--- src/rtl/pwm_ramp_pkg.sv ---
// Shared types and constants for the PWM ramp controller and its timebase.
// CTRL bit1 (irq mask) is only meaningful when PWM_RAMP_IRQ_EN is defined.
package pwm_ramp_pkg;

  typedef enum logic [0:0] {
    ST_IDLE = 1'b0,
    ST_SCAN = 1'b1
  } state_e;

  localparam int TGT_BASE = 0;

  localparam int EN_BIT   = 0;
  localparam int IRQM_BIT = 1;
  localparam int STEP_LSB = 8;
  localparam int STEP_MSB = 15;

  // CTRL and STATUS sit directly above the per-channel target registers.
  function automatic int ctrl_ofs(input int num_ch);
    return TGT_BASE + num_ch;
  endfunction

  function automatic int stat_ofs(input int num_ch);
    return TGT_BASE + num_ch + 1;
  endfunction

endpackage

--- src/rtl/pwm_timebase.sv ---
// Free-running 0..PERIOD counter with a registered tick in the cycle count==PERIOD.
// Shared between the ramp controller and the PWM cores so all agree on the period.
module pwm_timebase #(
  parameter int PERIOD = 100
) (
  input  logic                             clock,
  input  logic                             reset,
  output logic [$clog2(PERIOD+1)-1:0]      count,
  output logic                             period_tick
);

  localparam int CNT_W = $clog2(PERIOD + 1);
  localparam logic [CNT_W-1:0] LAST = CNT_W'(PERIOD);

  logic [CNT_W-1:0] cnt_q, cnt_d;
  logic             tick_q, tick_d;

  always_comb begin
    cnt_d  = (cnt_q == LAST) ? '0 : cnt_q + CNT_W'(1);
    tick_d = (cnt_d == LAST);
  end

  always_ff @(posedge clock or negedge reset) begin
    if (!reset) begin
      cnt_q  <= '0;
      tick_q <= 1'b0;
    end else begin
      cnt_q  <= cnt_d;
      tick_q <= tick_d;
    end
  end

  assign count       = cnt_q;
  assign period_tick = tick_q;

endmodule

--- src/rtl/pwm_ramp_ctrl.sv ---
// Register-mapped controller ramping NUM_CH PWM duties toward their targets once per period.
// Define PWM_RAMP_IRQ_EN to add the masked "ramp complete" irq output and CTRL bit1.
module pwm_ramp_ctrl
  import pwm_ramp_pkg::*;
#(
  parameter int NUM_CH = 4,
  parameter int PERIOD = 100,
  parameter int DUTY_W = 32,
  parameter int ADDR_W = 5
) (
  input  logic                     clock,
  input  logic                     reset,
  input  logic                     wr_en,
  input  logic [ADDR_W-1:0]        wr_addr,
  input  logic [DUTY_W-1:0]        wr_data,
  input  logic [ADDR_W-1:0]        rd_addr,
  output logic [DUTY_W-1:0]        rd_data,
  output logic [NUM_CH*DUTY_W-1:0] duty_out,
  output logic [NUM_CH-1:0]        duty_upd,
  output logic                     period_tick,
  output logic                     busy
`ifdef PWM_RAMP_IRQ_EN
  ,
  output logic                     irq
`endif
);

  localparam int IDX_W = (NUM_CH > 1) ? $clog2(NUM_CH) : 1;
  localparam logic [IDX_W-1:0]  LAST_IDX = IDX_W'(NUM_CH - 1);
  localparam logic [ADDR_W-1:0] CTRL_A   = ADDR_W'(ctrl_ofs(NUM_CH));
  localparam logic [ADDR_W-1:0] STAT_A   = ADDR_W'(stat_ofs(NUM_CH));
  localparam logic [DUTY_W-1:0] MAX_DUTY = DUTY_W'(PERIOD);

  logic [NUM_CH-1:0][DUTY_W-1:0] tgt_q, tgt_d;
  logic [NUM_CH-1:0][DUTY_W-1:0] live_q, live_d;
  logic [NUM_CH-1:0]             upd_q, upd_d;
  logic [NUM_CH-1:0]             status;
  state_e                        state_q, state_d;
  logic [IDX_W-1:0]              idx_q, idx_d;
  logic                          en_q, en_d;
  logic [7:0]                    step_q, step_d;
  logic                          ctrl_wr;
  logic [$clog2(PERIOD+1)-1:0]   tb_cnt_unused;

  function automatic logic [DUTY_W-1:0] clamp_duty(input logic [DUTY_W-1:0] v);
    return (v > MAX_DUTY) ? MAX_DUTY : v;
  endfunction

  // Widened by one bit so live+step can never wrap past the target.
  function automatic logic [DUTY_W-1:0] ramp_step(input logic [DUTY_W-1:0] live,
                                                  input logic [DUTY_W-1:0] tgt,
                                                  input logic [7:0]        step);
    logic [DUTY_W:0] live_x, tgt_x, step_x, sum_x;
    live_x = {1'b0, live};
    tgt_x  = {1'b0, tgt};
    step_x = (DUTY_W+1)'(step);
    sum_x  = live_x + step_x;
    if (step == 8'd0)        return tgt;
    else if (live_x < tgt_x) return (sum_x >= tgt_x) ? tgt : sum_x[DUTY_W-1:0];
    else if (live_x > tgt_x) return (live_x >= tgt_x + step_x) ? live - DUTY_W'(step) : tgt;
    else                     return live;
  endfunction

  pwm_timebase #(.PERIOD(PERIOD)) u_timebase (
    .clock       (clock),
    .reset       (reset),
    .count       (tb_cnt_unused),
    .period_tick (period_tick)
  );

  assign ctrl_wr = wr_en && (wr_addr == CTRL_A);

  always_comb begin
    tgt_d  = tgt_q;
    en_d   = en_q;
    step_d = step_q;
    if (ctrl_wr) begin
      en_d   = wr_data[EN_BIT];
      step_d = wr_data[STEP_MSB:STEP_LSB];
    end
    for (int i = 0; i < NUM_CH; i++) begin
      if (wr_en && (wr_addr == ADDR_W'(TGT_BASE + i))) tgt_d[i] = clamp_duty(wr_data);
    end
  end

  // Scan reads the registered target, so a same-cycle write only affects later scans.
  always_comb begin
    live_d  = live_q;
    upd_d   = '0;
    state_d = state_q;
    idx_d   = idx_q;
    case (state_q)
      ST_IDLE: begin
        idx_d = '0;
        if (period_tick && en_q) state_d = ST_SCAN;
      end
      ST_SCAN: begin
        for (int i = 0; i < NUM_CH; i++) begin
          if (idx_q == IDX_W'(i)) begin
            live_d[i] = ramp_step(live_q[i], tgt_q[i], step_q);
            upd_d[i]  = (live_d[i] != live_q[i]);
          end
        end
        if (idx_q == LAST_IDX) begin
          state_d = ST_IDLE;
          idx_d   = '0;
        end else begin
          idx_d = idx_q + IDX_W'(1);
        end
      end
      default: state_d = ST_IDLE;
    endcase
  end

  always_ff @(posedge clock or negedge reset) begin
    if (!reset) begin
      tgt_q   <= '0;
      live_q  <= '0;
      upd_q   <= '0;
      state_q <= ST_IDLE;
      idx_q   <= '0;
      en_q    <= 1'b0;
      step_q  <= 8'd0;
    end else begin
      tgt_q   <= tgt_d;
      live_q  <= live_d;
      upd_q   <= upd_d;
      state_q <= state_d;
      idx_q   <= idx_d;
      en_q    <= en_d;
      step_q  <= step_d;
    end
  end

  always_comb begin
    for (int i = 0; i < NUM_CH; i++) status[i] = (live_q[i] == tgt_q[i]);
  end

`ifdef PWM_RAMP_IRQ_EN
  logic irqm_q, irqm_d;
  logic chg_q, chg_d;
  logic irq_q, irq_d;
  logic all_eq;
  logic scan_last;

  // Completion is judged on the post-update duties and the post-write targets.
  always_comb begin
    all_eq = 1'b1;
    for (int i = 0; i < NUM_CH; i++) begin
      if (live_d[i] != tgt_d[i]) all_eq = 1'b0;
    end
    scan_last = (state_q == ST_SCAN) && (idx_q == LAST_IDX);
    chg_d     = (state_q == ST_SCAN) ? (chg_q | (|upd_d)) : 1'b0;
    irqm_d    = ctrl_wr ? wr_data[IRQM_BIT] : irqm_q;
    irq_d     = irq_q;
    if (ctrl_wr)                                         irq_d = 1'b0;
    else if (scan_last && (chg_q || (|upd_d)) && all_eq) irq_d = 1'b1;
  end

  always_ff @(posedge clock or negedge reset) begin
    if (!reset) begin
      irqm_q <= 1'b0;
      chg_q  <= 1'b0;
      irq_q  <= 1'b0;
    end else begin
      irqm_q <= irqm_d;
      chg_q  <= chg_d;
      irq_q  <= irq_d;
    end
  end

  assign irq = irq_q & irqm_q;
`endif

  always_comb begin
    rd_data = '0;
    for (int i = 0; i < NUM_CH; i++) begin
      if (rd_addr == ADDR_W'(TGT_BASE + i)) rd_data = tgt_q[i];
    end
    if (rd_addr == CTRL_A) begin
      rd_data[EN_BIT]            = en_q;
      rd_data[STEP_MSB:STEP_LSB] = step_q;
`ifdef PWM_RAMP_IRQ_EN
      rd_data[IRQM_BIT]          = irqm_q;
`endif
    end
    if (rd_addr == STAT_A) rd_data[NUM_CH-1:0] = status;
  end

  assign duty_out = live_q;
  assign duty_upd = upd_q;
  assign busy     = (state_q == ST_SCAN);

endmodule

--- config.mk ---
export PLATFORM = ihp-sg13g2
export DESIGN_NAME = pwm_ramp_ctrl
export DESIGN_NICKNAME = d
export VERILOG_FILES = /design/src/rtl/pwm_ramp_pkg.sv /design/src/rtl/pwm_timebase.sv /design/src/rtl/pwm_ramp_ctrl.sv
export SDC_FILE = /design/constraint.sdc
export NUM_CORES = 2
export LEC_CHECK = 0
export ABC_AREA = 1
export BUFFER_PORTS_ARGS = -buffer_cell sg13g2_buf_2
export CAP_MARGIN = 20
export CELL_PAD_IN_SITES_DETAIL_PLACEMENT = 0
export CELL_PAD_IN_SITES_GLOBAL_PLACEMENT = 2
export CORE_MARGIN = 24
export CORE_UTILIZATION = 35
export DETAILED_ROUTE_END_ITERATION = 16
export PLACE_DENSITY = 0.81
export SLEW_MARGIN = 25
export SYNTH_ARGS = -nofsm -noshare
export SYNTH_HDL_FRONTEND = slang
export SYNTH_SLANG_ARGS = --single-unit
--- constraint.sdc ---
create_clock -name clock -period 3 [get_ports clock]
set_input_delay 0.45 -clock clock [delete_from_list [all_inputs] [get_ports clock]]
set_output_delay 0.45 -clock clock [all_outputs]
set_load 0.05 [all_outputs]
== After elaboration in Yosys (flattened, before gate mapping) ==
Cells that the tools add are included.

* Flip-flop bits (word level): 280
* Bits in latches: 0
* Bits in writable memories: 0
* Memory bits (read-only): 0
* Input bits: 45
* Output and inout bits: 166
* Word-level logic and storage cells: 130
* Memories: 0

* Add/sub/neg operators: 14
* Multiply operators: 0
* Divide/modulo/power cells: 0
* Order comparisons: 17
* Equality and inequality tests: 22
* Shift operators: 0
* Muxes and demuxes: 47
* Bitwise gates (word level): 1
* Reduce and logical (&&, ||, !) cells: 14

{| class="wikitable"
|+ Operator list
! kind !! count
|-
| two-way mux 32 bit || 33
|-
| adder 32 x 8 -> 33 bit || 8
|-
| greater-or-equal comparator 32 x 33 -> 1 bit || 4
|-
| greater-or-equal comparator 33 x 32 -> 1 bit || 4
|-
| equality test 32 bit || 4
|-
| greater-than comparator 32 bit || 4
|-
| less-than comparator 32 bit || 4
|-
| != test 32 bit || 4
|-
| subtractor 32 x 8 -> 32 bit || 4
|-
| greater-than comparator 32 x 7 -> 1 bit (second input constant) || 1
|-
| equality test 5 x 2 -> 1 bit (second input constant) || 4
|-
| equality test 5 x 3 -> 1 bit (second input constant) || 3
|-
| equality test 7 bit (second input constant) || 2
|-
| equality test 5 x 1 -> 1 bit (second input constant) || 2
|-
| zero test 5 bit || 2
|-
| zero test 8 bit || 1
|-
| two-way mux 4 bit || 2
|-
| two-way mux 8 bit || 1
|-
| AND reduction 2 bit || 4
|-
| adder 7 x 1 -> 7 bit (second input constant) || 1
|-
| two-way mux 1 bit || 7
|-
| two-way mux 7 bit || 1
|-
| logical AND 1 bit || 6
|-
| equality test 2 bit (second input constant) || 2
|-
| 7 further kinds || 7
|}

== Depth between registers and ports, before layout ==
* Depth in word-level cells: 11
* Gate-level depth with buffers: 29
* Mapped depth without buffers: 27

== Hierarchy ==
From an unflattened synthesis, not the netlist that was laid out.

* Cells, all modules: 2,632
* Area, all modules: 30,256.0 um2

{| class="wikitable"
|+ Modules (own cells, without submodules)
! module !! times used !! cells an instance !! area an instance (um2) !! sequential area each (um2)
|-
| pwm_ramp_ctrl || 1 || 2,586 || 29,559.3 || 8,426.1
|-
| pwm_timebase || 1 || 46 || 696.7 || 391.9
|}

== Worst setup path before layout ==
Ideal clock, no wire load.

* Path type: register -> register
* From: reg live_q, in the netlist duty_out[33]
* To: reg live_q, in the netlist duty_out[38]
* Setup time: 0.123 ns
* Arrival: 2.347 ns
* Data required time: 2.877 ns
* Slack: 0.530 ns
* Stages on the path, launching flop included: 28
* Path buffers: 4
* Period minus slack after synthesis: 2.470 ns
* Path through: dfrbpq_1 buf_4 nor2_1 o21ai_1 nand2_2 nand2_2 nand2_1 nand2_2 nand2_1 nand2_2 nand2_2 nand3_1 nand3_1 nand2_1 nand4_1 buf_2 nor2_1 nand3_1 nand2_1 nand3_1 nor3_2 buf_8 nand3_1 buf_4 nand2_1 nand3_1 nand2_1 a21oi_1

* Cells in the longest elaborated chain, start to end: 7
* Elaborated cells on any way between the ends: 13
* Those cells by class: add/sub: 2; order compare: 4; mux: 7

{| class="wikitable"
|+ RTL lines
! what !! line !! RTL
|-
| start: declaration || pwm_ramp_ctrl.sv:35 || <nowiki>logic [NUM_CH-1:0][DUTY_W-1:0] live_q, live_d;</nowiki>
|-
| start signal: assignment || pwm_ramp_ctrl.sv:126 || <nowiki>live_q <= live_d;</nowiki>
|-
| adder 32 x 8 -> 33 bit, or another cell as far along || pwm_ramp_ctrl.sv:57 || <nowiki>sum_x = live_x + step_x;</nowiki>
|-
| greater-or-equal comparator 33 x 32 -> 1 bit / two-way mux 32 bit (equally long branches) || pwm_ramp_ctrl.sv:59, pwm_ramp_ctrl.sv:60 ||
|-
| two-way mux 32 bit, on equally long branches || pwm_ramp_ctrl.sv:59, pwm_ramp_ctrl.sv:60 ||
|-
| two-way mux 32 bit (*) || pwm_ramp_ctrl.sv:59 || <nowiki>else if (live_x < tgt_x) return (sum_x >= tgt_x) ? tgt : sum_x[DUTY_W-1:0];</nowiki>
|-
| two-way mux 32 bit (*) || pwm_ramp_ctrl.sv:58 || <nowiki>if (step == 8'd0) return tgt;</nowiki>
|-
| two-way mux 32 bit (*) || pwm_ramp_ctrl.sv:99 || <nowiki>if (idx_q == IDX_W'(i)) begin</nowiki>
|-
| two-way mux 32 bit (*) || pwm_ramp_ctrl.sv:92 || <nowiki>case (state_q)</nowiki>
|}

Mark *: on every way between the ends. The rest lies on a longest branch, timed or not. The select of a mux whose other input is x is not followed.
A chain may end at the register's enable or synchronous reset.

== Worst setup path in the final report ==
* From: reg step_q[1]
* To: reg live_q, in the netlist duty_out[126]

* Cells in the longest elaborated chain, start to end: 8
* Elaborated cells on any way between the ends: 13
* Those cells by class: add/sub: 3; order compare: 2; mux: 7; reduce/logical: 1

{| class="wikitable"
|+ RTL lines
! what !! line !! RTL
|-
| start: declaration || pwm_ramp_ctrl.sv:41 || <nowiki>logic [7:0] step_q, step_d;</nowiki>
|-
| start signal: assignment || pwm_ramp_ctrl.sv:131 || <nowiki>step_q <= step_d;</nowiki>
|-
| adder 32 x 8 -> 33 bit || pwm_ramp_ctrl.sv:60 || <nowiki>else if (live_x > tgt_x) return (live_x >= tgt_x + step_x) ? live - DUTY_W'(step) : tgt;</nowiki>
|-
| greater-or-equal comparator 32 x 33 -> 1 bit || pwm_ramp_ctrl.sv:60 ||
|-
| two-way mux 32 bit (2 in series) || pwm_ramp_ctrl.sv:60 ||
|-
| two-way mux 32 bit || pwm_ramp_ctrl.sv:59 ||
|-
| two-way mux 32 bit (*) || pwm_ramp_ctrl.sv:58 ||
|-
| two-way mux 32 bit (*) || pwm_ramp_ctrl.sv:99 ||
|-
| two-way mux 32 bit (*) || pwm_ramp_ctrl.sv:92 ||
|}

Marked as above.

==> results.py <==
metrics = {
    "yosys": {
        "yosysTopAreaCell": "dfrbpq_1",
        "synth_area_leaders": "dfrbpq_1 (31%), nand2_1 (13%), o21ai_1 (8.1%)",
        "synth_area_sq_mm": 0.0287,
        "ys_ff_latch": 180,
        "synth.avg_cell_area_sq_um": 11.5,
        "synth_cell_type_count": 37,
        "synth_cells": 2507,
        "synth_top_area_share_pct": 30.7,
        "synth_flop_cell": "dfrbpq_1",
        "ys_seq_area_share_pct": 30.7,
        "synth_warnings": 1,
    },
    "die": {
        "rows": 75,
        "num_io_pins": 211,
        "core_sq_mm": 0.0811,
        "tap-cell-count": 0,
        "initial_utilization_pct": 35.4,
        "dieHeight_microns": 334,
        "die_w_microns": 334,
        "dieArea_sq_mm": 0.112,
    },
    "grt": {
        "antenna_found_initial": 0,
        "grt_pass1_wl_microns": 117000,
        "grt.total_usage_pct": 9.11,
        "grt-ovfl-total": 0,
        "grt_pass1_vias": 16525,
        "grt_max_degree": 17,
    },
    "sta": {
        "fin_skew_ns": 0.00787,
        "whs_ns": 0.265,
        "hold_viol": 0,
        "slew_viol_final": 0,
        "fin_crit_sh_pct": 91.9,
        "finalSetupViolations": 0,
        "drv_fanout": 1,
        "max_freq_ghz": 0.363,
        "fin_ws_ns": 0.244,
        "relSlewSlack_pct": 69.9,
        "fin_crit_ns": 2.76,
        "worst_pin_slew_ns": 0.755,
        "timing.setup.tns_ns": 0,
    },
    "drt": {
        "drt-pass1-iter-count": 5,
        "metal3_wirelength_microns": 37100,
        "drc": 0,
        "drtIter0Drc": 872,
        "ant_nets": 0,
        "vias": 16522,
        "avgRoutedWirePerCell_microns": 28.6,
        "route.layer.metal2.wl_microns": 39200,
        "detail_route.wirelength_microns": 78400,
        "viasPerCell": 6.03,
        "route.metal4.wl_microns": 1930,
    },
    "min_path": {
        "hold_class": "reg -> reg",
        "hold_start": "u_timebase.count[0]$_DFF_PN0_",
    },
    "cells_and_area": {
        "layout_common_cells": "nand2_1 (496), inv_1 (290), o21ai_1 (256), nor2_1 (252), buf_2 (211)",
        "drive_above_1_share_pct": 13.0,
        "n_antenna_cell": 0,
        "syn_to_final_growth_pct": 12.6,
        "final_cells": 2741,
        "post-route-util_pct": 39.9,
        "layout_commonest_cell": "nand2_1",
        "fin_area_sq_mm": 0.0323,
        "nNetsFinal": 2776,
    },
    "setup_path": {
        "critPathRequiredTime_ns": 3.20,
        "criticalPathCategory": "reg -> reg",
        "path_common_cell": "nand2_1",
        "critPathMaxStageDelay_ns": 0.24,
        "cp_slowest_cell": "dfrbpq_2",
        "arrival_ns": 2.95,
        "path_max_fanout": 6,
        "crit_start": "step_q[1]$_DFFE_PN0P_",
        "crit_chain": "buf_2 -> buf_2 -> xor2_1 -> nor2b_1 -> a21oi_2 -> a21oi_2 -> a21oi_2 -> o21ai_1 -> nand2_1 -> nand2_1 -> a21oi_2 -> nand2_1 -> nand2_2 -> nand3_1 -> inv_2 -> nand2_2 -> nor3_2 -> buf_1 -> nand4_1 -> nor2_1 -> nand2_1 -> xnor2_1 -> nand4_1 -> nand2_1",
        "r2r_start": "step_q[1]$_DFFE_PN0P_",
        "critPathLaunchType": "flop",
        "end_kind": "flop",
    },
    "place": {
        "post-place-ws_ns": 0.0308,
        "portBuffers": 193,
        "placed_cell_area_sq_mm": 0.0298,
        "place.gp.congestion": 0.545,
        "dp_cells": 2665,
        "hpwl_microns": 63500,
    },
    "clock_tree": {
        "cts.clk_slew.worst_paths_ns": 0.02,
        "clockBufferDepth": 3,
        "htree_levels": 5,
        "cts_made_buffers": 49,
        "clk_latency_ns": 0.31,
        "cts_tree": "built",
        "hold_buffers": 0,
        "cts_sinks": 180,
        "root_buffer": "buf_16",
    },
    "power_and_ir_drop": {
        "p_total_mw": 8.23,
        "power.density_mw_per_mm2": 255,
        "power.leakage_nw": 3180,
        "irDropWorstVdd_v": 0.0181,
    },
    "outcome": {
        "violations": "max-fanout violations",
        "outcome": "finished, violations left",
    },
    "job": {
        "maxCapViolCount": 0,
    },
}
[what timing repair did]
| action | CTS | global route |
|---|---|---|
| setup endpoints to repair | 0 | 85 |
| gates resized for setup | 0 | 18 |
| setup buffers | 0 | 15 |
[state kept, by name, indices dropped and copies added, names as in the netlist, 2 cells and up]
name,count
duty_upd,4
tgt_q,28
duty_out,128
idx_q,2
step_q,8
u_timebase.count,7
[Yosys cell counts, types with 12 or more instances]
cell and instances:
a21o_1 14, a21oi_1 182, a21oi_2 13, a22oi_1 25, and2_1 15, buf_1 141, buf_2 42, buf_4 22
dfrbpq_1 180, inv_1 279, inv_2 12, nand2_1 496, nand2_2 26, nand2b_1 46, nand3_1 166, nand4_1 45
nor2_1 257, nor2_2 13, nor2b_1 20, nor3_1 67, nor4_1 28, o21ai_1 256, xnor2_1 87, xor2_1 34
[metal layers]
metal	track usage, %	part of all wire (%)	up-vias
Metal5	0	0.16	-
Metal4	0.167	2.5	11
Metal3	15.7	47	301
Metal2	21.1	50	7571
Metal1	-	-	8639
[cell type report]
class                   count  area [sq um]
fillers                  5411         48800
inverters                 294          1640
flip-flops and latches    180          8820
clock inverters            12          65.3
tie cells                  17           123
multi-input cells        1818         16300
clock buffers              49          2220
repair buffers            371          3130
[cells by family (layout without fill, tap and decap cells)]
family	Yosys count	in the layout	synth area share, %
buffers and inverters	508	726	12.5
and+or+nand+nor	1206	1206	34.5
other	1	17	0.0253
DFF	180	180	30.7
AOI/OAI and AO/OA	491	491	16.1
xor gates and xnor gates	121	121	6.12
[final timing paths]
kind | to | slack [ns] | cells past startpoint
max in group asynchronous | duty_out[107]$_DFFE_PN0P_ | 1.74 | 4
setup reg to reg | duty_out[126]$_DFFE_PN0P_ | 0.24 | 24
hold reg to reg | u_timebase.count[0]$_DFF_PN0_ | 0.26 | 1
setup / recovery | duty_out[126]$_DFFE_PN0P_ | 0.24 | 24
hold / removal | u_timebase.count[0]$_DFF_PN0_ | 0.26 | 1
min in group asynchronous | duty_upd[1]$_DFF_PN0_ | 0.41 | 1
[critical path, delay by kind of cell (launching register included)]
family | cells | cell delay [ns]
xor gates and xnor gates | 2 | 0.23
AOI/OAI and AO/OA | 5 | 0.49
DFF | 1 | 0.24
buffers and inverters | 4 | 0.46
and+or+nand+nor | 13 | 1.22
[report_power, final]
| part | internal, mW | total, mW | switching (mW) |
|---|---|---|---|
| sequential | 3.37 | 3.49 | 0.123 |
| clock | 2.38 | 3.37 | 0.987 |
| combinational | 0.495 | 1.37 | 0.877 |
Power figures use the tool's default switching activity.
